**config.mk**
```make
export PLATFORM = ihp-sg13g2
export DESIGN_NAME = rc4_core_word_ctrl_flat
export DESIGN_NICKNAME = d
export VERILOG_FILES = /design/src/rtl/rc4_core_word_ctrl_if.sv /design/src/rtl/rc4_core_word_ctrl.sv /design/src/flat_wrapper.sv
export SDC_FILE = /design/constraint.sdc
export NUM_CORES = 1
export LEC_CHECK = 0
export ABC_AREA = 1
export BUFFER_PORTS_ARGS = -buffer_cell sg13g2_buf_4
export CAP_MARGIN = 20
export CORE_MARGIN = 17
export CORE_UTILIZATION = 30
export DETAILED_ROUTE_END_ITERATION = 8
export PLACE_DENSITY = 0.58
export SLEW_MARGIN = 20
export SYNTH_ARGS = -nofsm -noshare
export SYNTH_HDL_FRONTEND = slang
export SYNTH_SLANG_ARGS = --single-unit
```
**constraint.sdc**
```tcl
create_clock -name clk -period 3.2 [get_ports clk]
set_clock_uncertainty 0.2 [all_clocks]
set_input_delay 0.96 -clock clk [delete_from_list [all_inputs] [get_ports clk]]
set_output_delay 0.96 -clock clk [all_outputs]
set_load 0.02 [all_outputs]
```
**src/rtl/rc4_core_word_ctrl_if.sv**
```systemverilog
// Bus bundle for the RC4 word-path sequencer: memory read/write ports,
// keystream handshake and byte-packer strobes.
interface rc4_core_word_ctrl_if #(
  parameter int ADDR_W = 16
);
  logic              start_i;
  logic [ADDR_W-1:0] base_addr_i;
  logic [ADDR_W-1:0] num_words_i;
  logic              rd_req_o;
  logic [ADDR_W-1:0] rd_addr_o;
  logic              rd_ack_i;
  logic [31:0]       rd_data_i;
  logic              ks_valid_i;
  logic [7:0]        ks_byte_i;
  logic              ks_ready_o;
  logic              enable_write_o;
  logic [1:0]        writeLoc_o;
  logic [7:0]        data_o;
  logic              wr_req_o;
  logic [ADDR_W-1:0] wr_addr_o;
  logic              wr_ack_i;
  logic              busy_o;
  logic              done_o;

  modport master (
    input  start_i, base_addr_i, num_words_i, rd_ack_i, rd_data_i,
           ks_valid_i, ks_byte_i, wr_ack_i,
    output rd_req_o, rd_addr_o, ks_ready_o, enable_write_o, writeLoc_o,
           data_o, wr_req_o, wr_addr_o, busy_o, done_o
  );

  modport slave (
    output start_i, base_addr_i, num_words_i, rd_ack_i, rd_data_i,
           ks_valid_i, ks_byte_i, wr_ack_i,
    input  rd_req_o, rd_addr_o, ks_ready_o, enable_write_o, writeLoc_o,
           data_o, wr_req_o, wr_addr_o, busy_o, done_o
  );
endinterface

```
**src/rtl/rc4_core_word_ctrl.sv**
```systemverilog
// RC4 decryption word sequencer: read ciphertext word, XOR four bytes with
// keystream into the packer, write the plaintext word back in place.
module rc4_core_word_ctrl #(
  parameter int ADDR_W = 16
) (
  input  logic clk,
  input  logic rst,
  rc4_core_word_ctrl_if.master bus
);
  // state   | meaning
  // S_IDLE  | waiting for start_i
  // S_READ  | ciphertext read request outstanding
  // S_XOR   | consuming keystream, one packer strobe per valid byte
  // S_WRITE | plaintext write request outstanding
  // S_DONE  | one-cycle end-of-run pulse
  typedef enum logic [2:0] {S_IDLE, S_READ, S_XOR, S_WRITE, S_DONE} state_t;

  state_t            state_q;
  logic [ADDR_W-1:0] addr_q, addr_d;
  logic [ADDR_W-1:0] remaining_q, remaining_d;
  logic [1:0]        idx_q, idx_d;
  logic [31:0]       cipher_q;
  logic [7:0]        lane;
  logic              strobe;

  assign addr_d      = addr_q + 1'b1;
  assign remaining_d = remaining_q - 1'b1;
  assign idx_d       = idx_q + 2'd1;

  always_ff @(posedge clk or posedge rst) begin
    if (rst) begin
      state_q     <= S_IDLE;
      addr_q      <= '0;
      remaining_q <= '0;
      idx_q       <= 2'd0;
      cipher_q    <= 32'h0;
    end else begin
      case (state_q)
        S_IDLE: begin
          if (bus.start_i) begin
            addr_q      <= bus.base_addr_i;
            remaining_q <= bus.num_words_i;
            idx_q       <= 2'd0;
            state_q     <= (bus.num_words_i == '0) ? S_DONE : S_READ;
          end
        end
        S_READ: begin
          if (bus.rd_ack_i) begin
            cipher_q <= bus.rd_data_i;
            idx_q    <= 2'd0;
            state_q  <= S_XOR;
          end
        end
        S_XOR: begin
          if (bus.ks_valid_i) begin
            idx_q <= idx_d;
            if (idx_q == 2'd3) state_q <= S_WRITE;
          end
        end
        S_WRITE: begin
          if (bus.wr_ack_i) begin
            remaining_q <= remaining_d;
            addr_q      <= addr_d;
            state_q     <= (remaining_d == '0) ? S_DONE : S_READ;
          end
        end
        S_DONE:  state_q <= S_IDLE;
        default: state_q <= S_IDLE;
      endcase
    end
  end

  // Lane 0 is the most significant byte of the ciphertext word.
  always_comb begin
    lane = 8'h00;
    case (idx_q)
      2'd0: lane = cipher_q[31:24];
      2'd1: lane = cipher_q[23:16];
      2'd2: lane = cipher_q[15:8];
      2'd3: lane = cipher_q[7:0];
      default: lane = 8'h00;
    endcase
  end

  assign strobe             = (state_q == S_XOR) && bus.ks_valid_i;
  assign bus.ks_ready_o     = (state_q == S_XOR);
  assign bus.enable_write_o = strobe;
  assign bus.writeLoc_o     = strobe ? idx_q : 2'd0;
  assign bus.data_o         = strobe ? (lane ^ bus.ks_byte_i) : 8'h00;
  assign bus.rd_req_o       = (state_q == S_READ);
  assign bus.rd_addr_o      = (state_q == S_READ) ? addr_q : '0;
  assign bus.wr_req_o       = (state_q == S_WRITE);
  assign bus.wr_addr_o      = (state_q == S_WRITE) ? addr_q : '0;
  assign bus.busy_o         = (state_q != S_IDLE);
  assign bus.done_o         = (state_q == S_DONE);
endmodule

```
**src/flat_wrapper.sv**
```systemverilog
// flat-port wrapper written by rule: the top's interface ports become plain ports
module rc4_core_word_ctrl_flat 
#(
  parameter int ADDR_W = 16
)
  (clk, rst, bus_start_i, bus_base_addr_i, bus_num_words_i, bus_rd_ack_i, bus_rd_data_i, bus_ks_valid_i, bus_ks_byte_i, bus_wr_ack_i, bus_rd_req_o, bus_rd_addr_o, bus_ks_ready_o, bus_enable_write_o, bus_writeLoc_o, bus_data_o, bus_wr_req_o, bus_wr_addr_o, bus_busy_o, bus_done_o);
  rc4_core_word_ctrl_if #(.ADDR_W(ADDR_W)) bus_i ();
  input  logic clk;
  input  logic rst;
  input wire logic [$bits(bus_i.start_i)-1:0] bus_start_i;
  input wire logic [$bits(bus_i.base_addr_i)-1:0] bus_base_addr_i;
  input wire logic [$bits(bus_i.num_words_i)-1:0] bus_num_words_i;
  input wire logic [$bits(bus_i.rd_ack_i)-1:0] bus_rd_ack_i;
  input wire logic [$bits(bus_i.rd_data_i)-1:0] bus_rd_data_i;
  input wire logic [$bits(bus_i.ks_valid_i)-1:0] bus_ks_valid_i;
  input wire logic [$bits(bus_i.ks_byte_i)-1:0] bus_ks_byte_i;
  input wire logic [$bits(bus_i.wr_ack_i)-1:0] bus_wr_ack_i;
  output wire logic [$bits(bus_i.rd_req_o)-1:0] bus_rd_req_o;
  output wire logic [$bits(bus_i.rd_addr_o)-1:0] bus_rd_addr_o;
  output wire logic [$bits(bus_i.ks_ready_o)-1:0] bus_ks_ready_o;
  output wire logic [$bits(bus_i.enable_write_o)-1:0] bus_enable_write_o;
  output wire logic [$bits(bus_i.writeLoc_o)-1:0] bus_writeLoc_o;
  output wire logic [$bits(bus_i.data_o)-1:0] bus_data_o;
  output wire logic [$bits(bus_i.wr_req_o)-1:0] bus_wr_req_o;
  output wire logic [$bits(bus_i.wr_addr_o)-1:0] bus_wr_addr_o;
  output wire logic [$bits(bus_i.busy_o)-1:0] bus_busy_o;
  output wire logic [$bits(bus_i.done_o)-1:0] bus_done_o;
  assign bus_i.start_i = bus_start_i;
  assign bus_i.base_addr_i = bus_base_addr_i;
  assign bus_i.num_words_i = bus_num_words_i;
  assign bus_i.rd_ack_i = bus_rd_ack_i;
  assign bus_i.rd_data_i = bus_rd_data_i;
  assign bus_i.ks_valid_i = bus_ks_valid_i;
  assign bus_i.ks_byte_i = bus_ks_byte_i;
  assign bus_i.wr_ack_i = bus_wr_ack_i;
  assign bus_rd_req_o = bus_i.rd_req_o;
  assign bus_rd_addr_o = bus_i.rd_addr_o;
  assign bus_ks_ready_o = bus_i.ks_ready_o;
  assign bus_enable_write_o = bus_i.enable_write_o;
  assign bus_writeLoc_o = bus_i.writeLoc_o;
  assign bus_data_o = bus_i.data_o;
  assign bus_wr_req_o = bus_i.wr_req_o;
  assign bus_wr_addr_o = bus_i.wr_addr_o;
  assign bus_busy_o = bus_i.busy_o;
  assign bus_done_o = bus_i.done_o;
  rc4_core_word_ctrl #(.ADDR_W(ADDR_W)) u_core (.clk(clk), .rst(rst), .bus(bus_i));
endmodule
```
**ihp-sg13g2_excerpts/config.mk**
```make
# Some lines of ihp-sg13g2/config.mk
# A value set with ?= is a default, which the design's own settings replace.
export DONT_USE_CELLS += \
sg13g2_lgcp_1 \
sg13g2_sighold \
sg13g2_slgcp_1 \
sg13g2_dfrbp_2
export IO_PLACER_V ?= Metal2
export IO_PLACER_H ?= Metal3
export MIN_ROUTING_LAYER    ?= Metal2
export MAX_ROUTING_LAYER    ?= Metal5
```
**ihp-sg13g2_excerpts/tech.lef**
```lef
# Some lines of ihp-sg13g2/lef/sg13g2_tech.lef
LAYER Metal1
  TYPE ROUTING ;
  DIRECTION HORIZONTAL ;
  PITCH 0.42 ;
  WIDTH 0.16 ;
END Metal1
LAYER Metal2
  TYPE ROUTING ;
  DIRECTION VERTICAL ;
  PITCH 0.48 ;
  WIDTH 0.20 ;
END Metal2
LAYER Metal3
  TYPE ROUTING ;
  DIRECTION HORIZONTAL ;
  PITCH 0.42 ;
  WIDTH 0.20 ;
END Metal3
LAYER Metal4
  TYPE ROUTING ;
  DIRECTION VERTICAL ;
  PITCH 0.48 ;
  WIDTH 0.20 ;
END Metal4
LAYER Metal5
  TYPE ROUTING ;
  DIRECTION HORIZONTAL ;
  PITCH 0.42 ;
  WIDTH 0.20 ;
END Metal5
# Some lines of ihp-sg13g2/lef/sg13g2_stdcell.lef
SITE CoreSite
  CLASS CORE ;
  SIZE 0.48 BY 3.78 ;
END CoreSite
```
**ihp-sg13g2_excerpts/setRC.tcl**
```tcl
# Some lines of ihp-sg13g2/setRC.tcl
# kohm/um and pF/um, for estimates until the routed wires are extracted.
set_layer_rc -layer Metal2 -resistance 2.53519E-03 -capacitance 1.69121E-04
set_layer_rc -layer Metal3 -resistance 1.54329E-03 -capacitance 1.82832E-04
set_layer_rc -layer Metal4 -resistance 6.31424E-04 -capacitance 1.66454E-04
set_layer_rc -layer Metal5 -resistance 6.84051E-04 -capacitance 8.57431E-05
set_wire_rc -signal -resistance 2.07259E-03 -capacitance 1.73072E-04
set_wire_rc -clock -resistance 2.48603E-03 -capacitance 1.44812E-04
```
**ihp-sg13g2_excerpts/cells.lib**
```liberty
/* Excerpt of the cell library that the flow read, with its values unchanged. Cells: for some kinds
   of gate, the type with the most instances after synthesis of run 1. Some cells of the worst setup
   path after synthesis of run 1 are included. Delay tables are given for some arcs of that path,
   cut to the rows and columns near its slews and loads. Further tables are examples, with their
   first few index points only. Everything else is left out. */
/* ihp-sg13g2/lib/sg13g2_stdcell_typ_1p20V_25C.lib */
library (sg13g2_stdcell_typ_1p20V_25C) {
  delay_model : table_lookup;
  capacitive_load_unit (1,pf);
  leakage_power_unit : "1pW";
  time_unit : "1ns";
  voltage_unit : "1V";
  input_threshold_pct_fall : 50;
  input_threshold_pct_rise : 50;
  nom_temperature : 25;
  nom_voltage : 1.2;
  output_threshold_pct_fall : 50;
  output_threshold_pct_rise : 50;
  slew_lower_threshold_pct_fall : 20;
  slew_lower_threshold_pct_rise : 20;
  slew_upper_threshold_pct_fall : 80;
  slew_upper_threshold_pct_rise : 80;
  operating_conditions (sg13g2_stdcell_typ_1p20V_25C) {
    process : 1;
    temperature : 25;
    voltage : 1.2;
  }
  power_lut_template (POWER_7x7ds1) {
    variable_1 : input_transition_time;
    variable_2 : total_output_net_capacitance;
  }
  lu_table_template (TIMING_DELAY_7x7ds1) {
    variable_1 : input_net_transition;
    variable_2 : total_output_net_capacitance;
  }
  power_lut_template (passive_POWER_7x1ds1) {
    variable_1 : input_transition_time;
  }
  cell (sg13g2_dfrbpq_1) {
    area : 48.9888;
    cell_leakage_power : 510.516;
    pin (Q) {
      direction : "output";
      function : "IQ";
    }
    pin (CLK) {
      direction : "input";
      capacitance : 0.00276968;
      internal_power () {
        rise_power (passive_POWER_7x1ds1) {
          index_1 ("0.0186, 0.0966");
          values ( \
            "0.0110468, 0.0106605" \
          );
        }
      }
    }
    pin (D) {
      direction : "input";
      capacitance : 0.00141962;
    }
    pin (RESET_B) {
      direction : "input";
      capacitance : 0.00508666;
    }
    ff (IQ,IQN) {
      clear : "RESET_B'";
      clocked_on : "CLK";
      next_state : "D";
    }
  }
  cell (sg13g2_inv_1) {
    area : 5.4432;
    cell_leakage_power : 63.0032;
    pin (Y) {
      direction : "output";
      function : "!(A)";
      timing () {
        related_pin : "A";
        timing_sense : negative_unate;
        timing_type : combinational;
        cell_fall (TIMING_DELAY_7x7ds1) {
          index_1 ("0.0186, 0.0966, 0.174, 0.3294, 0.6408");
          index_2 ("0.001, 0.0234, 0.039");
          values ( \
            "0.0198838, 0.0721482, 0.106608", \
            "0.0396842, 0.11785, 0.155482", \
            "0.0504068, 0.151895, 0.196172", \
            "0.0639681, 0.20284, 0.259958", \
            "0.0825663, 0.278092, 0.355484" \
          );
        }
      }
    }
    pin (A) {
      direction : "input";
      capacitance : 0.00286745;
    }
  }
  cell (sg13g2_nor2_1) {
    area : 7.2576;
    cell_leakage_power : 82.9235;
    pin (Y) {
      direction : "output";
      function : "!(A+B)";
      timing () {
        related_pin : "A";
        timing_sense : negative_unate;
        timing_type : combinational;
        cell_rise (TIMING_DELAY_7x7ds1) {
          index_1 ("0.0186, 0.0966");
          index_2 ("0.0234, 0.039");
          values ( \
            "0.172917, 0.262696", \
            "0.20404, 0.294121" \
          );
        }
      }
      internal_power () {
        related_pin : "B";
        rise_power (POWER_7x7ds1) {
          index_1 ("0.0186, 0.0966, 0.174");
          index_2 ("0.001, 0.0234, 0.039");
          values ( \
            "0.00214703, 0.00254861, 0.00255102", \
            "0.00206685, 0.00230515, 0.00233929", \
            "0.00221496, 0.00228389, 0.00230219" \
          );
        }
      }
    }
    pin (A) {
      direction : "input";
      capacitance : 0.00304068;
    }
    pin (B) {
      direction : "input";
      capacitance : 0.00291906;
    }
  }
  cell (sg13g2_nor3_1) {
    area : 9.072;
    pin (Y) {
      direction : "output";
      function : "!(A+B+C)";
      timing () {
        related_pin : "A";
        timing_sense : negative_unate;
        timing_type : combinational;
        cell_rise (TIMING_DELAY_7x7ds1) {
          index_1 ("0.0966, 0.174");
          index_2 ("0.001, 0.0234");
          values ( \
            "0.10234, 0.302984", \
            "0.117871, 0.324683" \
          );
        }
      }
    }
    pin (A) {
      direction : "input";
      capacitance : 0.00301098;
    }
    pin (B) {
      direction : "input";
      capacitance : 0.00302226;
    }
    pin (C) {
      direction : "input";
      capacitance : 0.00289876;
    }
  }
}
```
# [Cells and area after synthesis of run 1, for the excerpt's cell types]
[synth_cells_by_type] lib_cell="nor2_1" n=76 area_um2=551.6
[synth_cells_by_type] lib_cell="inv_1" n=75 area_um2=408.2
[synth_cells_by_type] lib_cell="dfrbpq_1" n=69 area_um2=3380.2
[synth_cells_by_type] lib_cell="nor3_1" n=16 area_um2=145.2
[synth_cells_by_type] lib_cell="types not in the excerpt (27)" n=278 area_um2=2824.0
[synth_cells_by_type] lib_cell="all cells" n=514 area_um2=7309.2

# [Cell delays on the worst setup path before layout of run 1]
# Ideal clock, no wire load.
[synth_launch] path_type="input to output" input_arrival_ns=0.9600
[synth_path_arcs] lib_cell="inv_1" pins="A -> Y" edge_in_out="rise -> fall" input_slew_ns=0.0000 fanout=2 output_load_pF=0.0060 arc_delay_ns=0.0254
[synth_path_arcs] lib_cell="nor2_1" pins="A -> Y" edge_in_out="fall -> rise" input_slew_ns=0.0214 fanout=3 output_load_pF=0.0262 arc_delay_ns=0.1902
[synth_path_arcs] lib_cell="inv_1" pins="A -> Y" edge_in_out="rise -> fall" input_slew_ns=0.2314 fanout=10 output_load_pF=0.0301 arc_delay_ns=0.1916
[synth_path_arcs] lib_cell="nor3_1" pins="A -> Y" edge_in_out="fall -> rise" input_slew_ns=0.1402 fanout=1 output_load_pF=0.0200 arc_delay_ns=0.2842
[synth_path_end] t_arrival_ns=1.6516 required_ns=2.0400 path_slack_ns=0.3884

==> run summary, run 1 <==
Design Power - 4.75 mW
die area - 36,100 µm²
Hold Path Class - reg2reg
Iter 0 DRT Violations - 211
R2R cell count - 12
initial core utilization - 31.1%
CTS Buffer Depth - 2
fin area - 10,000 µm²
Sequential Area - 3380 µm²
Critical Path Start - bus_ks_valid_i
hpwl dp - 14,500 µm
Final Max Slew Viols - 0
first-pass GRT wire length - 27,900 µm
DR WL Metal4 - 157 µm
Synth Register Bits - 69
WHS Path Cells - 2
Metal3 routed WL - 8270 µm
layout cell share with drive strength beyond 1 - 23.0%
MaxCap Viol Count - 0
Via density - 5.56
PortBufs - 125
initial antenna violation count - 0
largest net degree at the start of global routing - 17
Data arrival, critical path - 1.73 ns
Synth Instances - 514
Detail Route Antenna Nets - 0
Die Height - 190 µm
startpoint types - input pin
leakage power - 908 nW
Slew @ Worst Pin - 0.422 ns
hold path startpoint - u_core.cipher_q[19]$_DFFE_PP0P_
vias in the first global route - 4,169
leading cell type in the layout, fill and taps excluded - buf_4
Fin. Hold Viols - 0
Yosys cell types - 31
Worst VDD drop - 6.00 mV
CP max FO - 8
Synth Area per Inst - 14.2 µm²
Mapped Nets - 592
grt ovf - 0
Clock transition at path regs - 0.03 ns
WL per Instance - 25.6 µm
power per cell area - 472 nW/µm²
Routed WL - 17,600 µm
Yosys Warn Count - 1
failing checks - max-fanout violations
CTS tree - built
Die Wd - 190 µm
fillers - 1,483
nets - 759
Critical R2R Launch - u_core.state_q[1]$_DFFE_PP0P_
fin crit share - 90.3%
DR vias - 3,833
gr usage total - 6.72%
pre-CTS setup slack - 0.287 ns
io pins - 126
minimum clock period - 2.89 ns
synth-to-layout area growth - 37.4%
sequential-to-total area share from yosys stat - 46.2%
normalized max-slew margin - 83.2%
H-tree depth - 4
Residual DRC - 0
final worst setup slack - 0.311 ns
critical path data required time - 2.04 ns
status - complete, but fails checks
CTS root buf - buf_8
Tap Count - 0
# setup viols final - 0
CORE AREA - 23,500 µm²
# clock sinks - 69
final antenna diode count - 0
area of the multi-input gates - 3280 µm²
wl on Metal2 - 9200 µm
Main synth FF type - dfrbpq_1
post-layout util - 42.7%
CTS Buf Count - 17
Rows - 40
CTS resizes - 0
CP endpoint kind - primary output
setup_tns - 0 ns
Post-CTS Hold Fix Bufs - 0
Post-CTS Setup Inserts - 0
Post-DP Area - 9240 µm²
fmax - 346 MHz
RSZ-0062 raised after global routing - no
clock latency on the worst-skew pair - 0.29 ns
max-fanout violation count - 1
Setup Crit Path Kind - in2out
Final GP Congestion - 0.575
Mapped Area - 7310 µm²
commonest non-fill, non-tap cells in the layout - 125 x buf_4, 86 x inv_1, 76 x nor2_1
Pre-antenna DRT Iters - 4
metal layers:
| layer | GRT usage, % | part of all wire [%] | vias to the layer above |
|---|---|---|---|
| Metal1 | - | - | 2097 |
| Metal2 | 16.3 | 52 | 1699 |
| Metal3 | 11.2 | 47 | 37 |
| Metal4 | 0 | 0.89 | 0 |
| Metal5 | 0 | 0 | - |
flip-flops by register name (all words and copies together), names as in the netlist:
name	flops
u_core.cipher_q	32
u_core.remaining_q	16
u_core.state_q	3
u_core.addr_q	16
u_core.idx_q	2
final cells by class:
class,count,share of cell area [%]
clock buffers,17,7.46
flip-flops and latches,69,33.7
multi-input cells,345,32.6
inverters,79,4.39
clock inverters,11,0.596
repair buffers,169,21.3
cell families (layout without fill, tap and decap cells):
family | after synthesis | in the layout | synth area share, %
AOI/OAI and AO/OA | 121 | 121 | 16.1
xor gates and xnor gates | 6 | 6 | 1.19
buffers and inverters | 100 | 276 | 8.91
DFF | 69 | 69 | 46.2
muxes | 19 | 19 | 4.72
and+or+nand+nor | 199 | 199 | 22.8
critical path, cell delays in order:
cell and delay, ns:
buf_4 0.06, inv_1 0.04, nor2_1 0.12, inv_1 0.09, buf_1 0.16, nor3_1 0.16
buf_4 0.14
synth_stat cells, types with 5 or more instances:
master    number  area (µm²)
a21o_1         5        63.5
a21oi_1       44         399
a22oi_1       28         304
and2_1         6        54.4
buf_1         16         116
dfrbpq_1      69        3380
inv_1         75         408
mux2_1        19         345
nand2_1       43         312
nand2_2        5        54.4
nand2b_1       6        54.4
nand3_1       11        99.8
nor2_1        76         552
nor2b_1       20         181
nor3_1        16         145
nor4_1         5        54.4
o21ai_1       42         381
xnor2_1        6        87.1
per-stage QoR:
stage | instances | hold WS (ns)
2_1_floorplan | 514 | 0.0661
3_3_place_gp | 662 | 0.0793
3_5_place_dp | 662 | 0.0815
4_1_cts | 690 | 0.0902
5_1_grt | 690 | 0.103
6_report | 690 | 0.0886
worst paths after layout:
path	slack (ns)	endpoint
worst max-delay path	0.31	bus_data_o[2]
worst min-delay path	0.09	u_core.cipher_q[19]$_DFFE_PP0P_
worst max register to register	1.02	u_core.remaining_q[14]$_DFFE_PP0P_
worst min register to register	0.09	u_core.cipher_q[19]$_DFFE_PP0P_
max in group asynchronous	1.38	u_core.addr_q[2]$_DFFE_PP0P_
min in group asynchronous	0.85	u_core.remaining_q[11]$_DFFE_PP0P_
power by group:
part	switching, mW	internal (mW)	total [mW]
registers	0.151	1.75	1.90
clock network	0.316	0.757	1.07
logic	1.01	0.755	1.77
Note: power is estimated with default switching activity, not from simulation.
==> run 2, diff against run 1 <==
--- a/config.mk
+++ b/config.mk
@@ -12,6 +12,7 @@
 export CORE_UTILIZATION = 30
 export DETAILED_ROUTE_END_ITERATION = 8
 export PLACE_DENSITY = 0.58
+export SETUP_SLACK_MARGIN = 0.4
 export SLEW_MARGIN = 20
 export SYNTH_ARGS = -nofsm -noshare
 export SYNTH_HDL_FRONTEND = slang
==> run 2 against run 1 <==
  * The flow still finishes with violations (max-fanout violations)
  * Critical path depth stayed put
  * Utilization is 0.18 points higher
  * Die area stayed put
  * Routed wire length hardly changed
  * Sequential share of layout area is 0.14 points lower
  * Largest cell class unchanged
  * Hold slack hardly changed
==> run summary, run 2 (synthesis gave the netlist of run 1 again) <==
status - complete, but fails checks
failing checks - max-fanout violations
fin area - 10,100 µm²
CTS Buffer Depth - 2
Detail Route Antenna Nets - 0
largest net degree at the start of global routing - 17
pre-CTS setup slack - 0.287 ns
H-tree depth - 4
startpoint types - input pin
R2R Setup Slk - 1.16 ns
Die Wd - 190 µm
MaxCap Viol Count - 0
Rows - 40
DR vias - 3,839
grt ovf - 0
combinational power share - 37.4%
CP endpoint kind - primary output
Slew @ Worst Pin - 0.355 ns
Clock transition at path regs - 0.03 ns
final worst setup slack - 0.459 ns
Die Height - 190 µm
crit path to - bus_data_o[3]
hpwl dp - 14,500 µm
Flop pwr share - 40.0%
Fin. Hold Viols - 0
commonest non-fill, non-tap cells in the layout - 126 x buf_4, 85 x inv_1, 73 x nor2_1
final cell count without fillers - 690
Final Max Slew Viols - 0
normalized max-slew margin - 85.8%
# setup viols final - 0
CP max FO - 8
R2R cell count - 12
nets - 759
Top reg by flops - u_core.cipher_q
synth-to-layout area growth - 38.0%
# clock sinks - 69
io pins - 126
initial antenna violation count - 0
Critical R2R Launch - u_core.state_q[1]$_DFFE_PP0P_
max reg flops - 32
max-fanout violation count - 1
Data arrival, critical path - 1.58 ns
PortBufs - 125
die area - 36,100 µm²
Routed WL - 17,600 µm
setup_tns - 0 ns
fin crit share - 85.7%
minimum clock period - 2.74 ns
Residual DRC - 0
leading cell type in the layout, fill and taps excluded - buf_4
first-pass GRT wire length - 27,900 µm
Pre-antenna DRT Iters - 4
fmax - 365 MHz
Final GP Congestion - 0.575
Critical Path Start - bus_ks_valid_i
CTS tree - built
CTS Buf Count - 17
final antenna diode count - 0
CORE AREA - 23,500 µm²
vias in the first global route - 4,177
Hold Path Class - reg2reg
Worst VDD drop - 6.05 mV
CTS root buf - buf_8
Top Registers - u_core.cipher_q x32, u_core.addr_q x16, u_core.remaining_q x16
Via density - 5.56
Iter 0 DRT Violations - 209
WL per Instance - 25.6 µm
layout cell share with drive strength beyond 1 - 24.2%
Setup Crit Path Kind - in2out
power per cell area - 472 nW/µm²
sw frac - 31.3%
clock latency on the worst-skew pair - 0.29 ns
Post-CTS Hold Fix Bufs - 0
Tap Count - 0
initial core utilization - 31.1%
worst reg2reg endpoint - u_core.remaining_q[14]$_DFFE_PP0P_
placed insts - 662
Clock power frac - 22.6%
leakage power - 905 nW
RSZ-0062 raised after global routing - yes
Post-DP Area - 9240 µm²
critical path data required time - 2.04 ns
gr usage total - 6.73%
Net Sw Power - 1.49 mW
design internal power - 3.27 mW
-- run 2: cell types whose count changed in the layout (fill, tap and decap cells not counted) --
cell and delta:
buf_1 -1, inv_2 +1, nor2_1 -3, inv_1 -1
nor2_2 +3, buf_4 +1, nor3_2 +3, nor3_1 -3
-- run 2: through the flow --
step / hold WS [ns] / power, mW / utilization [%]
global route: 0.103 / 5.05 / 42.9
CTS: 0.0902 / 4.79 / 42.8
floorplan: 0.0661 / 3.06 / -
detailed placement: 0.0815 / 3.69 / 39.3
finish: 0.0887 / 4.76 / 42.9
global placement: 0.0793 / 3.65 / 39.3
-- run 2: power groups by stage --
stage,registers (mW),logic [mW],clock network (mW)
floorplan,1.87,1.19,0
global placement,1.90,1.75,0
detailed placement,1.91,1.78,0
CTS,1.90,1.79,1.09
global route,1.94,1.99,1.12
finish,1.90,1.78,1.07
-- run 2: metal layers --
layer   wire (µm)  GRT usage, %  part of all wire [%]
Metal2       9170          16.3                    52
Metal3       8290          11.2                    47
Metal4        175             0                  0.99
Metal5          0             0                     0
-- run 2: area by class of cell --
cell class | count | area, µm²
clock buffers | 17 | 749
multi-input cells | 345 | 3310
flip-flops and latches | 69 | 3380
clock inverters | 11 | 59.9
repair buffers | 169 | 2140
inverters | 79 | 443
fillers | 1483 | 13400
-- run 2: critical path, stage by stage --
cell and delay (ns):
buf_4 0.06, inv_1 0.04, nor2_2 0.08, inv_2 0.05, buf_4 0.10, nor3_1 0.13, buf_4 0.14
-- run 2: timing repair --
action / CTS / global route
setup buffers: 0 / 0
pin swaps: 0 / 1
gates resized for setup: 4 / 5
endpoints found under the setup margin: 9 / 23
-- run 2: worst min path at each step --
stage | startpoint | to | slack [ns] | depth (start not counted)
after floorplan | u_core.cipher_q[0]$_DFFE_PP0P_ | u_core.cipher_q[0]$_DFFE_PP0P_ | 0.07 | 2
after global placement | u_core.cipher_q[3]$_DFFE_PP0P_ | u_core.cipher_q[3]$_DFFE_PP0P_ | 0.08 | 2
after detailed placement | u_core.cipher_q[19]$_DFFE_PP0P_ | u_core.cipher_q[19]$_DFFE_PP0P_ | 0.08 | 2
after CTS | u_core.cipher_q[0]$_DFFE_PP0P_ | u_core.cipher_q[0]$_DFFE_PP0P_ | 0.09 | 2
after global routing | u_core.cipher_q[16]$_DFFE_PP0P_ | u_core.cipher_q[16]$_DFFE_PP0P_ | 0.10 | 2
final | u_core.cipher_q[19]$_DFFE_PP0P_ | u_core.cipher_q[19]$_DFFE_PP0P_ | 0.09 | 2
